## src/rtl/ps2_key_tracker.sv

```systemverilog
// ps2_key_tracker
//   PS/2 keyboard receiver and key-state tracker. Raw ps2_clk/ps2_data are
//   synchronised. Each 11-bit frame is deserialised and checked for start,
//   parity and stop errors. Good bytes go to a make/break/E0 decoder, which
//   keeps the held key and counts new presses.
// Ports:
//   clk, rst          system clock; asynchronous active-high reset
//   ps2_clk, ps2_data raw keyboard lines (asynchronous)
//   key_code, key_ext held (or last held) key and its E0 flag
//   pressed           a key is currently held
//   press_cnt         count of new presses, wraps at 255
//   byte_valid        one-cycle pulse per good frame
//   rx_byte           data byte of the last good frame
//   frame_err         last frame was bad or timed out
module ps2_key_tracker #(
  parameter int TIMEOUT = 50000
) (
  input  logic       clk,
  input  logic       rst,
  input  logic       ps2_clk,
  input  logic       ps2_data,
  output logic [7:0] key_code,
  output logic       key_ext,
  output logic       pressed,
  output logic [7:0] press_cnt,
  output logic       byte_valid,
  output logic [7:0] rx_byte,
  output logic       frame_err
);

  localparam int TW = $clog2(TIMEOUT + 1);

  typedef enum logic [1:0] {IDLE, EXT, BRK, EXT_BRK} state_t;

  // Frame is good when start=0, stop=1 and data+parity has an odd count of ones.
  // sh holds bits 0..9 with bit0 in sh[0].
  function automatic logic frame_ok(input logic [9:0] sh, input logic stop);
    frame_ok = ~sh[0] & stop & (^sh[9:1]);
  endfunction

  logic [2:0]    sync_clk, sync_data;
  logic          fall, din;
  logic [3:0]    bit_cnt;
  logic [9:0]    shreg;
  logic [TW-1:0] tmo_cnt;
  logic          tmo_hit;

  state_t     state, state_n;
  logic [7:0] key_code_n, press_cnt_n;
  logic       key_ext_n, pressed_n;

  // ---- synchroniser stage ----
  always_ff @(posedge clk or posedge rst) begin
    if (rst) begin
      sync_clk  <= 3'b111;
      sync_data <= 3'b111;
    end else begin
      sync_clk  <= {sync_clk[1:0], ps2_clk};
      sync_data <= {sync_data[1:0], ps2_data};
    end
  end

  assign fall    = (sync_clk[2:1] == 2'b10);
  assign din     = sync_data[1];
  assign tmo_hit = (bit_cnt != 4'd0) && (tmo_cnt == TW'(TIMEOUT));

  // ---- frame receive stage ----
  always_ff @(posedge clk or posedge rst) begin
    if (rst) begin
      bit_cnt    <= 4'd0;
      shreg      <= 10'd0;
      tmo_cnt    <= '0;
      rx_byte    <= 8'd0;
      byte_valid <= 1'b0;
      frame_err  <= 1'b0;
    end else begin
      byte_valid <= 1'b0;

      if (fall || bit_cnt == 4'd0 || tmo_hit)
        tmo_cnt <= '0;
      else
        tmo_cnt <= tmo_cnt + TW'(1);

      if (tmo_hit) begin
        // Partial frame is dropped; a coincident edge starts a fresh frame.
        frame_err <= 1'b1;
        bit_cnt   <= fall ? 4'd1 : 4'd0;
        if (fall)
          shreg <= {din, shreg[9:1]};
      end else if (fall) begin
        if (bit_cnt == 4'd10) begin
          bit_cnt <= 4'd0;
          if (frame_ok(shreg, din)) begin
            rx_byte    <= shreg[8:1];
            byte_valid <= 1'b1;
            frame_err  <= 1'b0;
          end else begin
            frame_err <= 1'b1;
          end
        end else begin
          bit_cnt <= bit_cnt + 4'd1;
          shreg   <= {din, shreg[9:1]};
        end
      end
    end
  end

  // ---- decoder stage ----
  always_ff @(posedge clk or posedge rst) begin
    if (rst) begin
      state     <= IDLE;
      key_code  <= 8'd0;
      key_ext   <= 1'b0;
      pressed   <= 1'b0;
      press_cnt <= 8'd0;
    end else begin
      state     <= state_n;
      key_code  <= key_code_n;
      key_ext   <= key_ext_n;
      pressed   <= pressed_n;
      press_cnt <= press_cnt_n;
    end
  end

  always_comb begin
    state_n     = state;
    key_code_n  = key_code;
    key_ext_n   = key_ext;
    pressed_n   = pressed;
    press_cnt_n = press_cnt;
    if (byte_valid) begin
      unique case (state)
        IDLE, EXT: begin
          if (state == IDLE && rx_byte == 8'hE0) begin
            state_n = EXT;
          end else if (rx_byte == 8'hF0) begin
            state_n = (state == IDLE) ? BRK : EXT_BRK;
          end else begin
            // Make code; typematic repeats of the held key do not count.
            if (!pressed || {state == EXT, rx_byte} != {key_ext, key_code})
              press_cnt_n = press_cnt + 8'd1;
            key_code_n = rx_byte;
            key_ext_n  = (state == EXT);
            pressed_n  = 1'b1;
            state_n    = IDLE;
          end
        end
        BRK, EXT_BRK: begin
          if ({state == EXT_BRK, rx_byte} == {key_ext, key_code})
            pressed_n = 1'b0;
          state_n = IDLE;
        end
        default: state_n = IDLE;
      endcase
    end
  end

endmodule

```

## config.mk

```make
export PLATFORM = asap7
export DESIGN_NAME = ps2_key_tracker
export DESIGN_NICKNAME = d
export VERILOG_FILES = /design/src/rtl/ps2_key_tracker.sv
export SDC_FILE = /design/constraint.sdc
export NUM_CORES = 1
export LEC_CHECK = 0
export ABC_AREA = 1
export BUFFER_PORTS_ARGS = -buffer_cell BUFx2_ASAP7_75t_R
export CAP_MARGIN = 20
export CORE_ASPECT_RATIO = 0.9
export CORE_MARGIN = 1
export CORE_UTILIZATION = 55
export CORNER = WC
export CTS_BUF_LIST = BUFx4_ASAP7_75t_R
export DETAILED_ROUTE_END_ITERATION = 6
export PLACE_DENSITY = 0.73
export SLEW_MARGIN = 10
export SYNTH_ARGS = -nofsm -noshare
export SYNTH_HDL_FRONTEND = slang
export SYNTH_SLANG_ARGS = --single-unit
export TNS_END_PERCENT = 30
```

## constraint.sdc

```tcl
# times in ps, capacitances in fF
create_clock -name clk -period 910 [get_ports clk]
set_input_delay 45.5 -clock clk [delete_from_list [all_inputs] [get_ports clk]]
set_output_delay 45.5 -clock clk [all_outputs]
set_load 10 [all_outputs]
```

==> results of run 1 <==
-- report_power, final --
part,internal [mW],switching (mW)
Combinational,0.0365,0.0615
Sequential,0.0584,0.0121
Clock,0.0196,0.0225
Total,0.114,0.0961
-- critical path: cells and delay by family (launching register included) --
family	cells	cell delay (ps)
AND/OR/NAND/NOR	3	142
flip-flops	1	115
AO/OA/AOI/OAI	2	103
XOR/XNOR	1	56
buffers and inverters	1	24
-- placed cells by master, fill, tap and decap left out --
cell type     n
INVx6         1
XOR2x1        1
INVx4         3
BUFx2        37
OAI21x1      44
NAND2x2       3
AOI21x1       6
XNOR2x1       1
INVx1        67
AO21x1       16
AND3x2        2
AND2x2       23
NOR2x1       28
OR4x1         2
TIEHIx1      65
NOR3x1        4
XOR2x2       20
OR2x2         3
DFFASRHQNx1  65
BUFx4        12
XNOR2x2       5
NAND3x2       1
INVx3         4
AND4x1        1
INVx2         5
AND3x1       19
OR3x1         5
AOI22x1       1
NOR2x2        5
NAND3x1      17
NAND2x1      48
-- flip-flops by register name (all words and copies together), names as in the netlist, 2 cells and up --
signal / flops
shreg: 10
rx_byte: 8
state: 2
press_cnt: 8
tmo_cnt: 16
sync_clk: 3
sync_data: 2
key_code: 8
bit_cnt: 4
-- logic make-up after synthesis --
family / synth area share [%]
and+or+nand+nor: 28.6
buffers and inverters: 7.77
AOI/OAI and AO/OA: 12.9
xor gates and xnor gates: 7.62
other: 0.0764
DFF: 43.1
-- layout make-up --
class	count	share of cell area, %
tie	65	4.34
clock inverter	4	0.401
timing repair buffer	37	4.12
multi-input combinational	255	42.9
sequential	65	37.7
tap	70	3.12
inverter	76	5.55
clock buffer	12	1.87
-- metrics by stage --
stage | utilization [%] | cells | setup WS [ps] | instance area, sq um | hold slack (ps)
after floorplan | - | 468 | 455 | 60.0 | 26.6
after global placement | 62.9 | 563 | 446 | 63.6 | 52.4
after detailed placement | 62.9 | 563 | 436 | 63.6 | 52.4
after CTS | 64.7 | 583 | 433 | 65.4 | 3.04
after global routing | 64.8 | 584 | 419 | 65.4 | 0.192
final | 64.8 | 584 | 433 | 65.4 | 6.39
-- worst min-delay path by stage --
stage | from | end | slack (ps) | depth (start not counted)
after global placement | ps2_data | sync_data[0] | 52 | 1
after floorplan | ps2_clk | sync_clk[0] | 27 | 0
final | ps2_data | sync_data[0] | 6 | 3
after CTS | rst | tmo_cnt[8] | 3 | 2
after global routing | ps2_data | sync_data[0] | 0.2 | 3
after detailed placement | ps2_clk | sync_clk[0] | 52 | 1
-- layer usage --
| metal | part of all wire (%) | wire length [microns] | vias up |
|---|---|---|---|
| M7 | 0 | 0 | - |
| M6 | 0 | 0 | 0 |
| M5 | 1.8 | 15 | 0 |
| M4 | 6.2 | 52 | 19 |
| M3 | 50 | 422 | 102 |
| M2 | 41 | 348 | 1906 |
| M1 | - | - | 1393 |
-- repair_timing --
item	4_1_cts	5_1_grt
endpoints found under the setup margin	0	0
gates resized for setup	0	0
endpoints found under the hold margin	2	3
hold buffers	4	1
==> run_results.csv, run 1 <==
group,metric,value,unit
placed_design,portBuffers,31,
floorplanning,io_pins,32,
cells_and_area,drive_gt1_share,24.1,%
critical_path,r2r-start,"rx_byte[5]",
sta,relSlewSlack,29.5,%
floorplanning,die_y,11.7,microns
critical_path,path_cells,"INVx4, AND3x2, NAND2x1, OAI21x1, NOR2x2, OAI21x1, XOR2x1",
route,ant_nets,0,
clock_tree,cts_setup_buffers,0,
yosys,yosys.area.top_type,"DFFASRHQNx1",
sta,max_freq,2100,MHz
clock_tree,cts_buffers,9,
power,finalPower,0.211,mW
yosys,syn_inst,404,
clock_tree,root_buffer,"BUFx4",
grt,grt.busiest_layer,"M2",
critical_path,rr_endpoint,"press_cnt[0]",
cells_and_area,ff_latch_area,24.6,sq um
yosys,async_flop_share,100,%
floorplanning,start_util,56.6,%
grt,grt_pass1_wl,1450,microns
yosys,ys.flop_type,"DFFASRHQNx1",
sta,rsz0062_at_grt,"false",
yosys,synth_top_area_share,43.1,%
power,ir_worst_vdd,1380,uV
cells_and_area,fillers,569,
floorplanning,core_area,101,sq um
hold_path,hp-class,"input pin to flop",
yosys,synth.distinct_cells,32,
floorplanning,dieArea,149,sq um
cells_and_area,syn_to_final_growth,14.3,%
floorplanning,rows,35,
grt,grt_pass1_vias,3233,
grt,grtUsagem4,1.84,%
critical_path,crit_path_max_fanout,20,
critical_path,r2r_cells,7,
critical_path,slowest_delay,115,ps
cells_and_area,antenna_cells,0,
placed_design,place_hpwl,649,microns
sta,tns,0,ps
yosys,synth.most_common_cell,"INVx1",
sta,setup_viol,0,
sta,hold_violations,0,
grt,grt_util_m2,17.4,%
power,powerDensity,3230,nW/um^2
placed_design,gp_congestion,0.511,
status,status,"complete, no violations",
clock_tree,insertion_delay,89,ps
yosys,ys_warn_count,1,
route,first_pass_iters,3,
critical_path,cp-start-kind,"flop",
critical_path,r2r_slack,433,ps
yosys,synth-seq-cells,65,
grt,grt_start_max_net_pins,46,
sta,skew,6.62,ps
sta,period_share,52.4,%
clock_tree,clockBufferDepth,2,
cells_and_area,nets,513,
critical_path,crit_top_cell,"OAI21x1",
grt,gr-total-overflow,0,
sta,final_max_slew_viol_count,0,
clock_tree,cts_tree,"built",
yosys,synthTopCellsByArea,"DFFASRHQNx1 (43%), OAI21x1 (9.0%), NAND2x1 (7.3%)",
clock_tree,htreeDepth,3,
critical_path,endpoint,"press_cnt[0]",
clock_tree,clk_pin_slew_worst_paths,32,ps
sta,finalCriticalPeriod,477,ps
yosys,syn_avg_cell_area,0.142,sq um
flow_run,drv_cap,0,
yosys,syn_area,57.2,sq um
grt,use_m3,14.6,%
route,viasPerCell,5.86,
grt,grt_util_all_layers,7.31,%
route,post_drt_wl_per_cell,1.44,microns
critical_path,end_kind,"flop",
critical_path,worst-setup-path-type,"flop to flop",
sta,worstMarginPinSlew,226,ps
cells_and_area,multiInputGateArea,28.1,sq um
power,p_leak,688,nW
yosys,ys_seq_area_share,43.1,%
route,drc,0,
route,drtIter0Drc,66,
route,wl,839,microns
route,vias,3420,
critical_path,cp_slowest_cell,"DFFASRHQNx1",
critical_path,critPathLaunch,"rx_byte[5]",
critical_path,cp.required,964,ps
floorplanning,die_x,12.8,microns
clock_tree,cts.sinks,65,
yosys,yosys-top-cells-count,"INVx1 (68), DFFASRHQNx1 (65), NAND2x1 (48)",
critical_path,worstPathArrival,531,ps
Power figures use the tool's default switching activity.
==> inputs of run 2 (changes only) <==
- ABC_AREA: 1 -> 0
- clock period: 910 -> 440 ps (I/O delays scaled with it)
==> run 2 against run 1 <==
Effect of this change:
- the run now ends with negative setup slack unresolved
- power grew 110%
- wire length down 8.8%
- critical path type unchanged
- worst setup slack worse by 450 ps
- critical path depth down 1
- clock power increased by 73%
- via count decreased by 7.8%
- largest cell class is now flip-flops and latches
- final area down 9.2%
- core utilization rose by 5.6 points
==> run_results.csv, run 2 <==
group,metric,value,unit
status,status,"complete, but fails checks",
status,failed_checks,"negative setup slack",
clock_tree,cts.sinks,65,
floorplanning,rows,32,
yosys,syn_inst,309,
power,powerDensity,7630,nW/um^2
critical_path,path_cells,"XOR2x2, OR4x1, OR5x1, OA211x2, AND4x1, XNOR2x2",
placed_design,place_hpwl,586,microns
route,drtIter0Drc,68,
power,p_leak,676,nW
route,wl_m4,67,microns
sta,final_max_slew_viol_count,0,
yosys,synth_top_area_share,51.6,%
floorplanning,die_y,10.8,microns
critical_path,cp_slowest_cell,"DFFASRHQNx1",
yosys,synth.most_common_cell,"DFFASRHQNx1",
sta,relSlewSlack,32.9,%
sta,hold_violations,0,
grt,grt_pass1_wl,1330,microns
route,first_pass_iters,4,
critical_path,crit_buf_inv,0,
placed_design,portBuffers,31,
cells_and_area,fin_area,59.4,sq um
sta,finalCriticalPeriod,456,ps
clock_tree,cts_tree,"built",
critical_path,worstPathArrival,514,ps
critical_path,cp.required,498,ps
critical_path,end_kind,"flop",
sta,finalWorstSetupSlack,-16.2,ps
sta,skew,5.30,ps
sta,rsz0062_at_grt,"true",
cells_and_area,syn_to_final_growth,24.4,%
hold_path,min_from,"ps2_clk",
route,viasPerCell,5.98,
hold_path,hp-class,"input pin to flop",
route,ant_nets,0,
clock_tree,clk_pin_slew_worst_paths,30,ps
sta,max_freq,2190,MHz
route,wl,765,microns
sta,period_share,104,%
placed_design,dpl_cell_area,57.6,sq um
clock_tree,clockBufferDepth,2,
critical_path,worst-setup-path-type,"flop to flop",
critical_path,r2r-start,"rx_byte[0]",
yosys,yosys-top-cells-count,"DFFASRHQNx1 (65), INVx1 (44), NAND2x1 (23)",
yosys,syn_avg_cell_area,0.155,sq um
floorplanning,die_x,11.8,microns
critical_path,critPathLaunch,"rx_byte[0]",
route,vias,3153,
cells_and_area,utilization,70.4,%
cells_and_area,regMostFlops,"tmo_cnt",
critical_path,cp-start-kind,"flop",
grt,grt_util_all_layers,7.91,%
yosys,synth.distinct_cells,31,
floorplanning,core_area,84.4,sq um
placed_design,placedCellCount,507,
cells_and_area,antenna_cells,0,
sta,hold_slack,11.4,ps
placed_design,gp_congestion,0.554,
cells_and_area,stdcell_count,527,
cells_and_area,nets,466,
yosys,ys_warn_count,1,
critical_path,crit_family,"simple AND/OR/NAND/NOR gates",
power,finalPower,0.453,mW
cells_and_area,final_common_cell,"BUFx2",
floorplanning,start_util,56.5,%
yosys,ys.flop_type,"DFFASRHQNx1",
clock_tree,htreeDepth,3,
yosys,async_flop_share,100,%
critical_path,crit_path_max_fanout,6,
clock_tree,insertion_delay,88,ps
cells_and_area,largest_register_ffs,16,
yosys,ys_seq_area_share,51.6,%
cells_and_area,reg.largest.list,"tmo_cnt (16), shreg (10)",
grt,grt_start_max_net_pins,48,
power,ir_worst_vdd,3950,uV
cells_and_area,final_cell_mix,"BUFx2 (83), DFFASRHQNx1 (65), TIEHIx1 (65), INVx1 (41), NAND2x1 (23)",
cells_and_area,drive_gt1_share,40.0,%
critical_path,slowest_delay,106,ps
clock_tree,cts_buffers,9,
clock_tree,root_buffer,"BUFx4",
floorplanning,io_pins,32,
cells_and_area,fillers,451,
route,wl_m3,370,microns
yosys,yosys.area.top_type,"DFFASRHQNx1",
yosys,synth-seq-cells,65,
flow_run,drv_cap,0,
route,drc,0,
sta,worstMarginPinSlew,215,ps
route,post_drt_wl_per_cell,1.45,microns
floorplanning,dieArea,128,sq um
grt,grt_pass1_vias,3043,
route,routedLengthm2,307,microns
yosys,synthTopCellsByArea,"DFFASRHQNx1 (52%), AOI21x1 (5.4%), OA21x2 (4.7%)",
grt,gr-total-overflow,0,
yosys,syn_area,47.7,sq um
sta,setup_viol,4,
## run 2: changes by cell type after synthesis, moves of 8 or more
cell,before,now
OAI21x1,44,5
NAND2x1,48,23
INVx1,68,44
OA21x2,0,22
NOR2x1,28,7
AOI21x1,6,22
NAND3x1,17,1
AO21x1,16,8
## run 2: routing by layer
metal / part of all wire (%) / global-route usage (%)
M7: 0 / 0
M6: 0 / 0
M5: 2.6 / 2.89
M4: 8.8 / 2.34
M3: 48 / 14.9
M2: 40 / 19.2
## run 2: worst register-to-register path, delay by kind of cell, from the launching register on
kind | cells | stage delay (ps)
AO/OA/AOI/OAI | 1 | 69
flip-flops | 1 | 106
AND/OR/NAND/NOR | 3 | 162
XOR/XNOR | 2 | 91
## run 2: area by class of cell
class | instances | area, sq um | share of cell area (%)
sequential | 65 | 24.6 | 41.5
multi-input combinational | 187 | 20.3 | 34.1
timing repair buffer | 90 | 6.72 | 11.3
tie | 65 | 2.84 | 4.79
inverter | 44 | 2.00 | 3.36
tap | 64 | 1.87 | 3.14
clock buffer | 9 | 0.919 | 1.55
clock inverter | 3 | 0.175 | 0.294
## run 2: logic make-up (layout without fill, tap and decap cells)
kind of cell	count (synthesis)	after routing	share of synthesized area (%)
and+or+nand+nor	100	100	19.4
DFF	65	65	51.6
AOI/OAI and AO/OA	61	61	13.9
buffers and inverters	56	146	6.14
xor gates and xnor gates	26	26	8.82
other	1	65	0.0916
## run 2: final timing paths
path                                 to  slack (ps)  cells after the start
setup / recovery           press_cnt[7]         -16                      6
hold / removal              sync_clk[0]          11                      4
setup reg to reg           press_cnt[7]         -16                      6
hold reg to reg             sync_clk[1]          70                      1
max in group asynchronous    bit_cnt[0]         279                      4
min in group asynchronous  press_cnt[7]          12                      3
## run 2: power breakdown
part           switching, mW  internal [mW]
clock network         0.0428         0.0302
registers             0.0179          0.135
logic                  0.125          0.102
## run 2: metrics by stage
step	setup WS [ps]	setup TNS, ps
global route	-24.6	-90.4
global placement	-14.0	-28.4
floorplan	-71.5	-363
CTS	-17.8	-41.7
detailed placement	-14.5	-51.6
finish	-16.2	-33.2
## run 2: what timing repair did
item,4_1_cts,5_1_grt
endpoints found under the hold margin,42,0
setup endpoints to repair,21,25
setup buffers,0,1
pin swaps,7,8
resized for setup,1,5
hold buffers,7,0
gates cloned,0,0
==> inputs of run 3 (changes only) <==
- CTS_BUF_LIST: BUFx4_ASAP7_75t_R -> default
- PLACE_DENSITY: 0.73 -> default
- PLACE_DENSITY_LB_ADDON: default -> 0.08
==> run 3 against run 2 <==
Effect of this change:
- the run still ends with negative setup slack unresolved
- count of clock-buffer cells in the layout increased by 6
- via count is 5.0% higher
- first-iteration DRC count stayed put
- worst hold slack got worse by 1.8 ps
- power rose by 4.3%
- global-route usage fell by 0.091 points
- sequential power about the same
- highest routed layer unchanged
==> run_results.csv, run 3 (synthesis gave the netlist of run 2 again) <==
group,metric,value,unit
status,status,"complete, but fails checks",
status,failed_checks,"negative setup slack",
flow_run,drv_cap,0,
grt,gr-total-overflow,0,
floorplanning,io_pins,32,
route,viasPerCell,6.15,
critical_path,rr_endpoint,"tmo_cnt[15]",
grt,grt_util_m2,19.0,%
floorplanning,die_y,10.8,microns
critical_path,crit_top_cell,"OR3x1",
critical_path,crit_family,"simple AND/OR/NAND/NOR gates",
sta,period_share,105,%
clock_tree,clockBufferDepth,2,
route,first_pass_iters,3,
hold_path,hp-class,"input pin to async pin",
sta,setup_viol,17,
critical_path,cp.required,502,ps
placed_design,dpl_cell_area,57.6,sq um
critical_path,path_cells,"OR4x1, OR5x2, OR3x1, OR3x1, XNOR2x1, AND2x4",
power,p_leak,695,nW
route,wl_m3,400,microns
route,drtIter0Drc,68,
grt,grt_pass1_vias,3012,
cells_and_area,largest_register_ffs,16,
grt,use_m3,15.3,%
power,swShare,39.8,%
floorplanning,core_area,84.4,sq um
sta,finalWorstSetupSlack,-21.8,ps
route,vias,3310,
power,p_seq_share,32.4,%
cells_and_area,multiInputGateArea,20.2,sq um
critical_path,cp-start-kind,"flop",
power,ir_worst_vdd,3340,uV
sta,rsz0062_at_grt,"true",
sta,hold_violations,0,
power,p_int,0.284,mW
clock_tree,cts.sinks,65,
cells_and_area,final_cell_mix,"BUFx2 (99), DFFASRHQNx1 (65), TIEHIx1 (65), INVx1 (41), NAND2x1 (23)",
floorplanning,start_util,56.5,%
route,wl_m4,69,microns
sta,tns,-99.4,ps
cells_and_area,syn_to_final_growth,26.8,%
clock_tree,insertion_delay,92,ps
power,combPwrFrac,48.4,%
cells_and_area,fin_area,60.6,sq um
placed_design,portBuffers,31,
cells_and_area,ff_latch_area,24.6,sq um
critical_path,r2r-start,"tmo_cnt[2]",
grt,grtUsagem4,2.03,%
sta,worstMarginPinSlew,154,ps
route,drc,0,
placed_design,place_hpwl,606,microns
clock_tree,root_buffer,"BUFx2",
cells_and_area,final_common_cell,"BUFx2",
critical_path,crit_buf_inv,0,
critical_path,r2r_slack,-22,ps
grt,grt_util_all_layers,7.82,%
floorplanning,rows,32,
clock_tree,cts_buffers,9,
power,power_switching,0.188,mW
critical_path,worstPathArrival,524,ps
cells_and_area,fillers,469,
floorplanning,dieArea,128,sq um
critical_path,critPathLaunch,"tmo_cnt[2]",
cells_and_area,nets,473,
route,post_drt_wl_per_cell,1.48,microns
grt,grt_pass1_wl,1320,microns
critical_path,end_kind,"flop",
sta,relSlewSlack,51.9,%
route,ant_nets,0,
power,p_clk_share,19.2,%
sta,finalCriticalPeriod,462,ps
critical_path,r2r_cells,6,
clock_tree,cts_tree,"built",
sta,max_freq,2170,MHz
route,routedLengthm2,309,microns
critical_path,worst-setup-path-type,"flop to flop",
floorplanning,die_x,11.8,microns
critical_path,cp_slowest_cell,"DFFASRHQNx1",
cells_and_area,reg.largest.list,"tmo_cnt (16), shreg (10)",
critical_path,slowest_delay,107,ps
cells_and_area,regMostFlops,"tmo_cnt",
placed_design,gp_congestion,0.561,
route,wl,797,microns
sta,skew,9.83,ps
power,powerDensity,7800,nW/um^2
cells_and_area,antenna_cells,0,
critical_path,crit_path_max_fanout,3,
clock_tree,clk_pin_slew_worst_paths,51,ps
cells_and_area,drive_gt1_share,41.1,%
sta,final_max_slew_viol_count,0,
grt,grt_start_max_net_pins,33,
grt,grt.busiest_layer,"M2",
clock_tree,htreeDepth,3,
run 3: repair_timing:
item                                    CTS  global route
setup buffers                             3             3
pin swaps                                10             9
endpoints found under the setup margin   34            30
hold endpoints to repair                 32             1
resized for setup                         3             4
hold buffers                              9             1
run 3: worst register-to-register path, delay by kind of cell (launching register included):
kind,cells,stage delay (ps)
xor+xnor,1,24
flops,1,107
simple gates,5,303
run 3: power by group through the flow:
stage / logic, mW / clock network [mW] / registers [mW]
after floorplan: 0.172 / 0 / 0.164
after global placement: 0.223 / 0 / 0.156
after detailed placement: 0.225 / 0 / 0.157
after CTS: 0.228 / 0.0913 / 0.154
after global routing: 0.239 / 0.0956 / 0.155
final: 0.228 / 0.0908 / 0.153
run 3: worst max path at each step:
stage                         to  cells past startpoint
floorplan            tmo_cnt[15]                      7
global placement      tmo_cnt[5]                      8
detailed placement   tmo_cnt[15]                      6
CTS                 press_cnt[7]                      6
global route         tmo_cnt[15]                      6
finish               tmo_cnt[15]                      6
run 3: per-layer routing:
layer / part of all wire (%) / vias up
M1: - / 1254
M2: 39 / 1863
M3: 50 / 172
M4: 8.7 / 21
M5: 2.1 / 0
M6: 0 / 0
M7: 0 / -
run 3: final cells by class:
type / count / area share (%)
clock inverter: 1 / 0.120
tap: 64 / 3.08
sequential: 65 / 40.7
tie: 65 / 4.69
clock buffer: 15 / 2.53
multi-input combinational: 187 / 33.4
timing repair buffer: 97 / 12.2
inverter: 44 / 3.30
run 3: through the flow:
stage | worst slack [ps] | utilization (%) | power (mW) | std cells | hold WS [ps]
2_1_floorplan | -71.5 | - | 0.336 | 373 | 3.14
3_3_place_gp | -14.4 | 68.2 | 0.379 | 506 | 28.9
3_5_place_dp | -17.3 | 68.2 | 0.381 | 506 | 29.4
4_1_cts | -19.6 | 71.2 | 0.472 | 534 | 2.11
5_1_grt | -29.0 | 71.7 | 0.489 | 538 | 7.93
6_report | -21.8 | 71.7 | 0.473 | 538 | 9.64
